==> src/rtl/cpld_xc2c64a_top.sv <==
// rtl/cpld_xc2c64a_top.sv - XC2C64A LED cube top: reset stretcher and button sync/debounce
module cpld_xc2c64a_top #(
    parameter int CLK_HZ            = 24_000_000,
    parameter int SYNC_STAGES       = 2,
    parameter int DEBOUNCE_CYCLES   = 120_000,
    parameter int RESET_HOLD_CYCLES = 240_000
) (
    input  logic clk_system,
    input  logic reset_system,
    input  logic mode_selector_in,
    input  logic light_selector_in,
    output logic resetn_cube,
    output logic mode_selector_out,
    output logic light_selector_out
);

    localparam int DW = $clog2(DEBOUNCE_CYCLES) + 1;
    localparam int HW = $clog2(RESET_HOLD_CYCLES) + 1;
    localparam logic [DW-1:0] DB_LAST   = DW'(DEBOUNCE_CYCLES - 1);
    localparam logic [DW-1:0] DB_ONE    = DW'(1);
    localparam logic [HW-1:0] HOLD_LAST = HW'(RESET_HOLD_CYCLES - 1);
    localparam logic [HW-1:0] HOLD_ONE  = HW'(1);

    logic [HW-1:0] hold_cnt;
    logic [1:0]    btn_in;
    logic [1:0]    sel_q;

    assign btn_in             = {light_selector_in, mode_selector_in};
    assign mode_selector_out  = sel_q[0];
    assign light_selector_out = sel_q[1];

    // Counter stops advancing once resetn_cube is released, so it saturates.
    always_ff @(posedge clk_system) begin
        if (reset_system) begin
            hold_cnt    <= '0;
            resetn_cube <= 1'b0;
        end else if (!resetn_cube) begin
            if (hold_cnt == HOLD_LAST) begin
                resetn_cube <= 1'b1;
            end else begin
                hold_cnt <= hold_cnt + HOLD_ONE;
            end
        end
    end

    for (genvar b = 0; b < 2; b++) begin : g_btn
        logic [SYNC_STAGES-1:0] sync_q;
        logic [DW-1:0]          db_cnt;
        logic                   stable;

        always_ff @(posedge clk_system) begin
            if (reset_system) begin
                sync_q <= '1;
            end else begin
                sync_q <= {sync_q[SYNC_STAGES-2:0], btn_in[b]};
            end
        end

        // A new level is accepted only after DEBOUNCE_CYCLES consecutive differing samples.
        always_ff @(posedge clk_system) begin
            if (reset_system) begin
                db_cnt <= '0;
                stable <= 1'b1;
            end else if (sync_q[SYNC_STAGES-1] == stable) begin
                db_cnt <= '0;
            end else if (db_cnt == DB_LAST) begin
                db_cnt <= '0;
                stable <= sync_q[SYNC_STAGES-1];
            end else begin
                db_cnt <= db_cnt + DB_ONE;
            end
        end

        always_ff @(posedge clk_system) begin
            if (reset_system || !resetn_cube) begin
                sel_q[b] <= 1'b1;
            end else begin
                sel_q[b] <= stable;
            end
        end
    end

endmodule

==> config.mk <==
export PLATFORM = asap7
export DESIGN_NAME = cpld_xc2c64a_top
export DESIGN_NICKNAME = d
export VERILOG_FILES = /design/src/rtl/cpld_xc2c64a_top.sv
export SDC_FILE = /design/constraint.sdc
export NUM_CORES = 1
export LEC_CHECK = 0
export ABC_CLOCK_PERIOD_IN_PS = 495
export BUFFER_PORTS_ARGS = -buffer_cell BUFx2_ASAP7_75t_R
export CAP_MARGIN = 10
export CORE_MARGIN = 2
export CORE_UTILIZATION = 35
export CORNER = TC
export CTS_CLUSTER_DIAMETER = 15
export DETAILED_ROUTE_END_ITERATION = 6
export HOLD_SLACK_MARGIN = 12.0
export PLACE_DENSITY = 0.49
export RECOVER_POWER = 25
export SYNTH_ARGS = -nofsm -noshare
export SYNTH_HDL_FRONTEND = slang
export SYNTH_SLANG_ARGS = --single-unit
==> constraint.sdc <==
# times in ps, capacitances in fF
create_clock -name clk_system -period 495 [get_ports clk_system]
set_input_delay 74.25 -clock clk_system [delete_from_list [all_inputs] [get_ports clk_system]]
set_output_delay 74.25 -clock clk_system [all_outputs]
set_load 0.5 [all_outputs]
==> out/metrics.cfg, run 1 <==
[global_route]
grt_max_degree = 22
overflow = 0
track_usage_pct = 3.61
grt_pass1_wl_um = 1070
grt_pass1_vias = 2366

[setup_path]
r2r_end = g_btn[1].db_cnt[14]$_SDFF_PP0_
start_kind = flop
reg2reg_from = g_btn[1].db_cnt[0]$_SDFF_PP0_
startpoint = g_btn[1].db_cnt[0]$_SDFF_PP0_
reg2regPathDepth = 5
critPathCaptureType = flop
ff2ff_setup_slack_ps = 176
path_max_fanout = 13
arrival_ps = 376
worst-setup-path-type = reg2reg
required_ps = 552
crit_end = g_btn[1].db_cnt[14]$_SDFF_PP0_

[placed_design]
gp_congestion = 0.520
dp_slack_ps = 181
dp_hpwl_um = 425
portBuffers = 6
place_area_sq_um = 43.5

[timing]
setup_ws_ps = 176
setup_violations = 0
rsz0062_at_grt = false
finalClockSkew_ps = 4.73
fin_hold_ws_ps = 32.5
fin_crit_sh_pct = 64.4
max_slew_margin_pct = 62.8
clock.fmax_mhz = 3140
hold_violations = 0
slew_viol_final = 0
worst_pin_slew_ps = 119
min_period_ps = 319
setup_tns_ps = 0

[cts]
path_clk_slew_ps = 23
clk_latency_ps = 62
cts_resized = 0
cts_setup_buffers = 0
cts-root-buf = BUFx4
clkSinkCount = 64
cts_hold_buf = 0
cts_buffer_depth = 2
cts_tree = done
numCtsBuffers = 9
h-tree-depth = 3

[route]
vias = 2511
drc = 0
ant_nets = 0
first_pass_iters = 2
vias_per_cell = 6.34
drt-total-wl_um = 634
wl_per_cell_um = 1.60
drt_iter0_drc = 68

[power_and_ir_drop]
p_int_mw = 0.207
p_sw_mw = 0.0586
power_density_nw_per_um2 = 5900
p_leak_nw = 39.5
power_frac_seq_pct = 58.0
sw_frac_of_total_pct = 22.0
p_clk_share_pct = 40.1
vdd_drop_max_uv = 1760
p_comb_share_pct = 2.0

[synth]
synth.top_cell.area_share_pct = 44.7
synth_top_area_cell = DFFHQNx1
synth_ff_type = DFFHQNx1
netlist_area_sq_um = 41.8
syn_area_per_cell_sq_um = 0.136
synthCells = 307
yosys_warnings = 1
syn_nets = 311
async_flop_share_pct = 0
synthTopCellsByArea = DFFHQNx1 45%, NAND2x1 5.9%, OR3x1 5.7%, AND3x1 5.4%, OR4x1 4.4%
ys_types = 26
ys_ff_latch = 64
ys_seq_area_share_pct = 44.7

[final_layout]
n_fill_cell = 543
nets = 318
drive_above_1_share_pct = 26.1
syn_to_final_growth_pct = 7.93
seq_area_sq_um = 18.7
antenna_cells = 0
multi_input_area_sq_um = 20.9
fin_util_pct = 39.4
stdcell_area_sq_um = 45.1

[die]
die_y_um = 14.9
fp.coreArea_sq_um = 114
die_w_um = 14.9
ios = 7
start_util_pct = 36.5
die_area_sq_um = 223
rows = 39

[job]
drv_cap = 0

[outcome]
outcome = completed

[worst_hold_path]
hp-class = in2reg

## state kept, by name (all words and copies together) (netlist names)
register,flops
g_btn.db_cnt,36
hold_cnt,19
g_btn.sync_q,4
g_btn.stable,2
light_selector_out,1
mode_selector_out,1
resetn_cube,1
## cell type report
type / count / share of cell area [%]
Clock inverter: 2 / 0.324
Timing Repair Buffer: 7 / 1.13
Clock buffer: 13 / 3.17
Tap cell: 78 / 5.05
Inverter: 27 / 2.62
Multi-Input combinational cell: 205 / 46.3
Sequential cell: 64 / 41.4
## metal layers
metal	wire [um]	part of all wire (%)	track usage [%]	up-vias
M7	0	0	0	-
M5	21	3.3	1.87	0
M3	286	45	6.32	59
M6	0	0	0	0
M1	-	-	-	1083
M2	303	48	8.37	1351
M4	23	3.6	1.23	18
## cells by family (layout without fill, tap and decap cells)
| family | after synthesis | count (layout) | share of synthesized area [%] |
|---|---|---|---|
| xor gates and xnor gates | 13 | 13 | 4.99 |
| AOI/OAI and AO/OA | 34 | 34 | 9.53 |
| and+or+nand+nor | 158 | 158 | 35.4 |
| DFF | 64 | 64 | 44.7 |
| buffers and inverters | 38 | 49 | 5.34 |
## worst max-delay path, stage by stage (launching register included)
cell	delay [ps]
DFFHQNx1	70
OR5x1	61
OR2x2	35
OR5x1	65
AND2x4	39
OA211x2	42
## synth_stat cells, types with 3 or more instances
cell and instances:
OAI21x1 15, OR3x1 27, OA211x2 7, BUFx2 6, AO21x1 6, AND4x1 4, BUFx6f 3, AND3x2 10
AND2x2 10, NOR2x1 7, OR2x2 14, OR4x1 18, XNOR2x2 3, INVx1 27, AND3x1 26, DFFHQNx1 64
XOR2x2 10, NAND2x1 28, OR5x1 9, OA21x2 3
## power by group through the flow
stage / clock, mW / sequential (mW) / combinational, mW
2_1_floorplan: 0 / 0.160 / 0.00489
3_3_place_gp: 0 / 0.161 / 0.00536
3_5_place_dp: 0 / 0.161 / 0.00535
4_1_cts: 0.109 / 0.154 / 0.00537
5_1_grt: 0.114 / 0.154 / 0.00556
6_report: 0.107 / 0.154 / 0.00522
## per-stage QoR
stage | cells | total power, mW
6_report | 396 | 0.266
4_1_cts | 396 | 0.268
3_5_place_dp | 381 | 0.166
2_1_floorplan | 307 | 0.165
3_3_place_gp | 381 | 0.166
5_1_grt | 396 | 0.273
## worst min-delay path by stage
stage | slack (ps) | from | depth (start not counted) | end
floorplan | 46 | g_btn[0].sync_q[0]$_SDFF_PP1_ | 1 | g_btn[0].sync_q[1]$_SDFF_PP1_
global placement | 46 | g_btn[0].sync_q[0]$_SDFF_PP1_ | 1 | g_btn[0].sync_q[1]$_SDFF_PP1_
detailed placement | 47 | g_btn[0].sync_q[0]$_SDFF_PP1_ | 1 | g_btn[0].sync_q[1]$_SDFF_PP1_
CTS | 31 | light_selector_in | 2 | g_btn[1].sync_q[0]$_SDFF_PP1_
global route | 29 | light_selector_in | 2 | g_btn[1].sync_q[0]$_SDFF_PP1_
finish | 33 | light_selector_in | 2 | g_btn[1].sync_q[0]$_SDFF_PP1_
## placed cells by master (no fill, tap or decap), types with 2 or more instances in the layout
master,netlist,layout
BUFx4,0,9
AND2x2,10,10
DFFHQNx1,64,64
OA211x2,7,7
NAND2x1,28,28
AO31x2,2,2
AND3x1,26,26
OR3x1,27,27
NOR2x1,7,7
INVx3,0,2
OA21x2,3,3
BUFx2,6,8
AND3x2,10,10
INVx1,27,27
AND4x1,4,4
OAI21x1,15,15
XOR2x2,10,10
XNOR2x2,3,3
AND2x4,2,2
AND5x1,2,2
BUFx4f,0,2
OR5x1,9,9
AO21x1,6,6
OR2x2,14,14
OR4x1,18,18
(Power assumes the default switching activity.)
==> run 2, diff against run 1 <==
--- a/config.mk
+++ b/config.mk
@@ -5,7 +5,7 @@
 export SDC_FILE = /design/constraint.sdc
 export NUM_CORES = 1
 export LEC_CHECK = 0
-export ABC_CLOCK_PERIOD_IN_PS = 495
+export ABC_CLOCK_PERIOD_IN_PS = 263
 export BUFFER_PORTS_ARGS = -buffer_cell BUFx2_ASAP7_75t_R
 export CAP_MARGIN = 10
 export CORE_MARGIN = 2
@@ -14,7 +14,7 @@
 export CTS_CLUSTER_DIAMETER = 15
 export DETAILED_ROUTE_END_ITERATION = 6
 export HOLD_SLACK_MARGIN = 12.0
-export PLACE_DENSITY = 0.49
+export PLACE_DENSITY = 0.51
 export RECOVER_POWER = 25
 export SYNTH_ARGS = -nofsm -noshare
 export SYNTH_HDL_FRONTEND = slang
==> constraint.sdc (replaced) <==
# times in ps, capacitances in fF
create_clock -name clk_system -period 263 [get_ports clk_system]
set_input_delay 39.45 -clock clk_system [delete_from_list [all_inputs] [get_ports clk_system]]
set_output_delay 39.45 -clock clk_system [all_outputs]
set_load 0.5 [all_outputs]
==> run 2 against run 1 <==
The run now ends with setup timing unresolved. Power is 97% higher. Fmax increased by 11%. Global-route usage is 0.44 points higher. Clock skew down 0.63 ps. Sequential cell count unchanged. Utilization increased by 7.0 points. Count of clock-buffer cells in the layout increased by 2. Clock power is 100% higher. Critical endpoint is now g_btn[1].db_cnt[17]$_SDFF_PP0_.
==> out/metrics.cfg, run 2 (same netlist as run 1, synthesis figures left out) <==
[route]
drt-total-wl_um = 720
drt_iter0_drc = 85
drc = 0
routed-wl-m3_um = 356
route.m4.wl_um = 36
wl_m2_um = 313
vias_per_cell = 6.03
vias = 2866
wl_per_cell_um = 1.52
first_pass_iters = 4
ant_nets = 0

[die]
start_util_pct = 36.5
die_area_sq_um = 223
die_w_um = 14.9
fp.coreArea_sq_um = 114
die_y_um = 14.9
rows = 39
ios = 7

[setup_path]
cpLargestDelayFamily = simple AND/OR/NAND/NOR gates
ff2ff_setup_slack_ps = -23
r2r_end = g_btn[1].db_cnt[17]$_SDFF_PP0_
path_buf_inv = 0
cp_slowest_cell = OR4x2
path_max_fanout = 8
crit_path_max_incr_delay_ps = 62
worst-setup-path-type = reg2reg
arrival_ps = 337
required_ps = 314
start_kind = flop
reg2reg_from = g_btn[1].db_cnt[0]$_SDFF_PP0_
reg2regPathDepth = 5
critPathCaptureType = flop
crit_chain = OR5x1 > OR4x2 > OR4x1 > XOR2x2 > AND2x4

[placed_design]
dp_hpwl_um = 493
gp_congestion = 0.516
portBuffers = 6

[timing]
worst_pin_slew_ps = 53.3
setup_violations = 35
hold_violations = 0
min_period_ps = 286
rsz0062_at_grt = true
slew_viol_final = 0
setup_tns_ps = -344
clock.fmax_mhz = 3500
setup_ws_ps = -22.8
max_slew_margin_pct = 83.3
finalClockSkew_ps = 4.10
fin_crit_sh_pct = 109

[final_layout]
mostFrequentLayoutCell = BUFx3
reg.largest.list = g_btn.db_cnt: 36 flops, hold_cnt: 19 flops, g_btn.sync_q: 4 flops
drive_above_1_share_pct = 42.1
largest-register = g_btn.db_cnt
syn_to_final_growth_pct = 27.1
nets = 396
final_cell_mix = 67 x BUFx3, 64 x DFFHQNx1, 28 x NAND2x1
antenna_cells = 0
largest_register_ffs = 36
n_fill_cell = 565

[global_route]
track_usage_pct = 4.05
grt_pass1_wl_um = 1210
grt_max_degree = 13
grt_pass1_vias = 2758
overflow = 0

[cts]
numCtsBuffers = 9
h-tree-depth = 3
clkSinkCount = 64
cts_tree = done
cts-root-buf = BUFx4
cts_buffer_depth = 2
path_clk_slew_ps = 21
clk_latency_ps = 63

[worst_hold_path]
hp-class = in2reg
hp-start = reset_system
hold_end = g_btn[0].sync_q[1]$_SDFF_PP1_
min_path_cells = 4

[outcome]
outcome = finished with violations
violations = setup timing

[power_and_ir_drop]
p_leak_nw = 57.1
p_total_mw = 0.524
power_density_nw_per_um2 = 9860
vdd_drop_max_uv = 5180

[job]
drv_cap = 0

==> run 2: cell count changes in the layout (fill, tap and decap cells not counted), moves of 2 or more <==
cell    previous run  this run
AND2x4             2         7
OR4x1             18        16
BUFx3              0        67
OR4x2              0         2
AND2x2            10         5
BUFx6f             0         6
BUFx2              8        13
==> run 2: final cells by class <==
class	instances	area [sq um]	area share, %
Clock buffer	15	1.71	3.21
Sequential cell	64	18.7	35.2
Inverter	27	1.18	2.22
Timing Repair Buffer	84	7.54	14.2
Multi-Input combinational cell	206	21.7	40.8
Tap cell	78	2.27	4.28
Clock inverter	1	0.0729	0.137
==> run 2: per-layer routing <==
| metal | GRT usage (%) | share of wire, % |
|---|---|---|
| M2 | 8.86 | 43 |
| M5 | 1.19 | 1.8 |
| M7 | 0 | 0 |
| M3 | 7.76 | 49 |
| M6 | 0 | 0 |
| M4 | 1.98 | 5.0 |
==> run 2: timing repair <==
action,CTS,global route
gates resized for setup,7,12
setup buffers,6,2
gates cloned,2,2
hold buffers,2,2
pin swaps,18,11
endpoints found under the hold margin,2,2
setup endpoints to repair,39,42
==> run 2: metrics by stage <==
stage	worst slack, ps	utilization [%]	hold WS (ps)	cells	cell area [sq um]
after floorplan	-38.2	-	45.7	307	42.0
after global placement	-29.7	43.1	45.9	443	49.2
after detailed placement	-32.1	43.1	46.1	443	49.2
after CTS	-22.3	45.5	12.1	469	52.0
after global routing	-27.9	46.4	27.5	475	53.1
final	-22.8	46.4	30.3	475	53.1
==> run 2: worst max path at each step <==
stage,startpoint,end,slack [ps],cells past startpoint
finish,g_btn[1].db_cnt[0]$_SDFF_PP0_,g_btn[1].db_cnt[17]$_SDFF_PP0_,-23,5
global route,g_btn[1].db_cnt[0]$_SDFF_PP0_,g_btn[1].db_cnt[17]$_SDFF_PP0_,-28,5
CTS,g_btn[1].db_cnt[3]$_SDFF_PP0_,g_btn[1].db_cnt[17]$_SDFF_PP0_,-22,5
detailed placement,g_btn[1].db_cnt[0]$_SDFF_PP0_,g_btn[1].db_cnt[17]$_SDFF_PP0_,-32,5
global placement,g_btn[1].db_cnt[0]$_SDFF_PP0_,g_btn[1].db_cnt[17]$_SDFF_PP0_,-30,5
floorplan,g_btn[1].db_cnt[0]$_SDFF_PP0_,g_btn[1].db_cnt[17]$_SDFF_PP0_,-38,6
==> run 2: worst min-delay path, stage by stage <==
cell and delay (ps):
BUFx2 16, INVx1 16, BUFx3 27, NAND2x1 9
==> run 2: power by group <==
group / leakage [nW] / total [mW] / internal (mW) / switching, mW
sequential: 14.0 / 0.290 / 0.289 / 0.00106
combinational: 41.0 / 0.0166 / 0.00882 / 0.00776
clock: 2.17 / 0.217 / 0.116 / 0.102
==> run 3, diff against run 2 <==
--- a/config.mk
+++ b/config.mk
@@ -8,13 +8,16 @@
 export ABC_CLOCK_PERIOD_IN_PS = 263
 export BUFFER_PORTS_ARGS = -buffer_cell BUFx2_ASAP7_75t_R
 export CAP_MARGIN = 10
+export CELL_PAD_IN_SITES_DETAIL_PLACEMENT = 1
+export CELL_PAD_IN_SITES_GLOBAL_PLACEMENT = 1
 export CORE_MARGIN = 2
-export CORE_UTILIZATION = 35
+export CORE_UTILIZATION = 40
 export CORNER = TC
 export CTS_CLUSTER_DIAMETER = 15
 export DETAILED_ROUTE_END_ITERATION = 6
 export HOLD_SLACK_MARGIN = 12.0
-export PLACE_DENSITY = 0.51
+export MAX_ROUTING_LAYER = M5
+export PLACE_DENSITY = 0.67
 export RECOVER_POWER = 25
 export SYNTH_ARGS = -nofsm -noshare
 export SYNTH_HDL_FRONTEND = slang
==> run 3 against run 2 <==
The run still ends with setup timing unresolved. Sequential cell count unchanged. Power decreased by 5.4%. Clock skew is 2.2 ps higher. Fmax grew 0.54%. Non-clock buffer count grew 7. Hold slack worse by 14 ps. Register-to-register slack better by 2 ps. Via count grew 1.8%. Combinational power fell by 5%. Routed wire length grew 3.8%. Setup slack better by 1.5 ps. Critical endpoint unchanged. Largest cell class unchanged. Highest routed layer unchanged.
==> out/metrics.cfg, run 3 (same netlist as run 1, synthesis figures left out) <==
[power_and_ir_drop]
p_int_mw = 0.384
p_leak_nw = 58.0
sw_frac_of_total_pct = 22.4
p_clk_share_pct = 38.5
power_frac_seq_pct = 58.3
p_total_mw = 0.495
power_density_nw_per_um2 = 9320
p_sw_mw = 0.111
vdd_drop_max_uv = 2880
p_comb_share_pct = 3.2

[final_layout]
fin_cells = 478
final_cell_mix = 71 x BUFx3, 64 x DFFHQNx1, 28 x NAND2x1
antenna_cells = 0
stdcell_area_sq_um = 53.1
largest_register_ffs = 36
nets = 403
largest-register = g_btn.db_cnt
reg.largest.list = g_btn.db_cnt: 36 flops, hold_cnt: 19 flops, g_btn.sync_q: 4 flops
mostFrequentLayoutCell = BUFx3
syn_to_final_growth_pct = 27.2
drive_above_1_share_pct = 43.1

[setup_path]
start_kind = flop
critPathCaptureType = flop
path_max_fanout = 8
worst-setup-path-type = reg2reg
arrival_ps = 334
required_ps = 313

[die]
die_area_sq_um = 202
ios = 7
rows = 37
die_w_um = 14.2
fp.coreArea_sq_um = 101
start_util_pct = 41.2
die_y_um = 14.2

[timing]
setup_violations = 21
worst_pin_slew_ps = 57.2
fin_crit_sh_pct = 108
rsz0062_at_grt = true
finalClockSkew_ps = 6.27
min_period_ps = 284
hold_violations = 0
slew_viol_final = 0
clock.fmax_mhz = 3520
setup_ws_ps = -21.3
max_slew_margin_pct = 82.1
setup_tns_ps = -189

[placed_design]
dp_hpwl_um = 541
place_area_sq_um = 49.4
portBuffers = 6
dp.cells = 441
dp_slack_ps = -36.3
gp_congestion = 0.558

[cts]
cts_buffer_depth = 2
clkSinkCount = 64
numCtsBuffers = 9
cts_tree = done
cts-root-buf = BUFx2
path_clk_slew_ps = 34
h-tree-depth = 3
clk_latency_ps = 63

[global_route]
overflow = 0
grt_max_degree = 16
grt_pass1_vias = 3005
grt_pass1_wl_um = 1280
track_usage_pct = 6.27

[route]
vias = 2917
vias_per_cell = 6.10
drt-total-wl_um = 747
drc = 0
wl_per_cell_um = 1.56
first_pass_iters = 2
drt_iter0_drc = 48
ant_nets = 0

[outcome]
outcome = finished with violations
violations = setup timing

[job]
drv_cap = 0

[worst_hold_path]
hp-class = in2reg

run 3: path summary, 6_finish.rpt:
path	from	to	slack (ps)	cells past startpoint
setup / recovery	g_btn[1].db_cnt[3]$_SDFF_PP0_	g_btn[1].db_cnt[17]$_SDFF_PP0_	-21	5
hold / removal	reset_system	hold_cnt[12]$_SDFFE_PP0P_	17	3
setup reg to reg	g_btn[1].db_cnt[3]$_SDFF_PP0_	g_btn[1].db_cnt[17]$_SDFF_PP0_	-21	5
hold reg to reg	g_btn[1].sync_q[0]$_SDFF_PP1_	g_btn[1].sync_q[1]$_SDFF_PP1_	45	1
run 3: area by class of cell:
cell class | count | area (sq um)
Clock buffer | 15 | 1.44
Fill cell | 706 | 48.3
Timing Repair Buffer | 91 | 8.18
Inverter | 27 | 1.18
Tap cell | 74 | 2.16
Sequential cell | 64 | 18.7
Clock inverter | 1 | 0.0729
Multi-Input combinational cell | 206 | 21.4
run 3: repair_timing:
item / 4_1_cts / 5_1_grt
hold buffers: 4 / 0
resized for setup: 9 / 2
gates cloned: 1 / 1
endpoints found under the setup margin: 43 / 46
hold endpoints to repair: 2 / 0
setup buffers: 10 / 5
pin swaps: 21 / 9
run 3: per-layer routing:
| layer | global-route usage, % | wire length, um |
|---|---|---|
| M7 | - | 0 |
| M4 | 1.67 | 27 |
| M6 | - | 0 |
| M3 | 10.0 | 384 |
| M5 | 1.79 | 18 |
| M2 | 9.91 | 317 |
run 3: critical path: stages, from the launching register on:
cell and delay, ps:
DFFHQNx1 59, OR5x1 54, OR4x2 60, OR4x1 43, XOR2x2 36, AND2x4 18
run 3: through the flow:
step,util [%],hold WS [ps]
final,52.4,16.7
after global routing,52.4,12.2
after CTS,51.7,16.1
after detailed placement,48.7,46.3
after global placement,48.7,45.8
after floorplan,-,45.7
run 3: power groups by stage:
stage               combinational (mW)  clock (mW)  sequential (mW)
global route                    0.0164       0.202            0.289
finish                          0.0157       0.191            0.289
CTS                             0.0159       0.193            0.289
global placement                0.0139           0            0.301
floorplan                      0.00929           0            0.302
detailed placement              0.0140           0            0.301
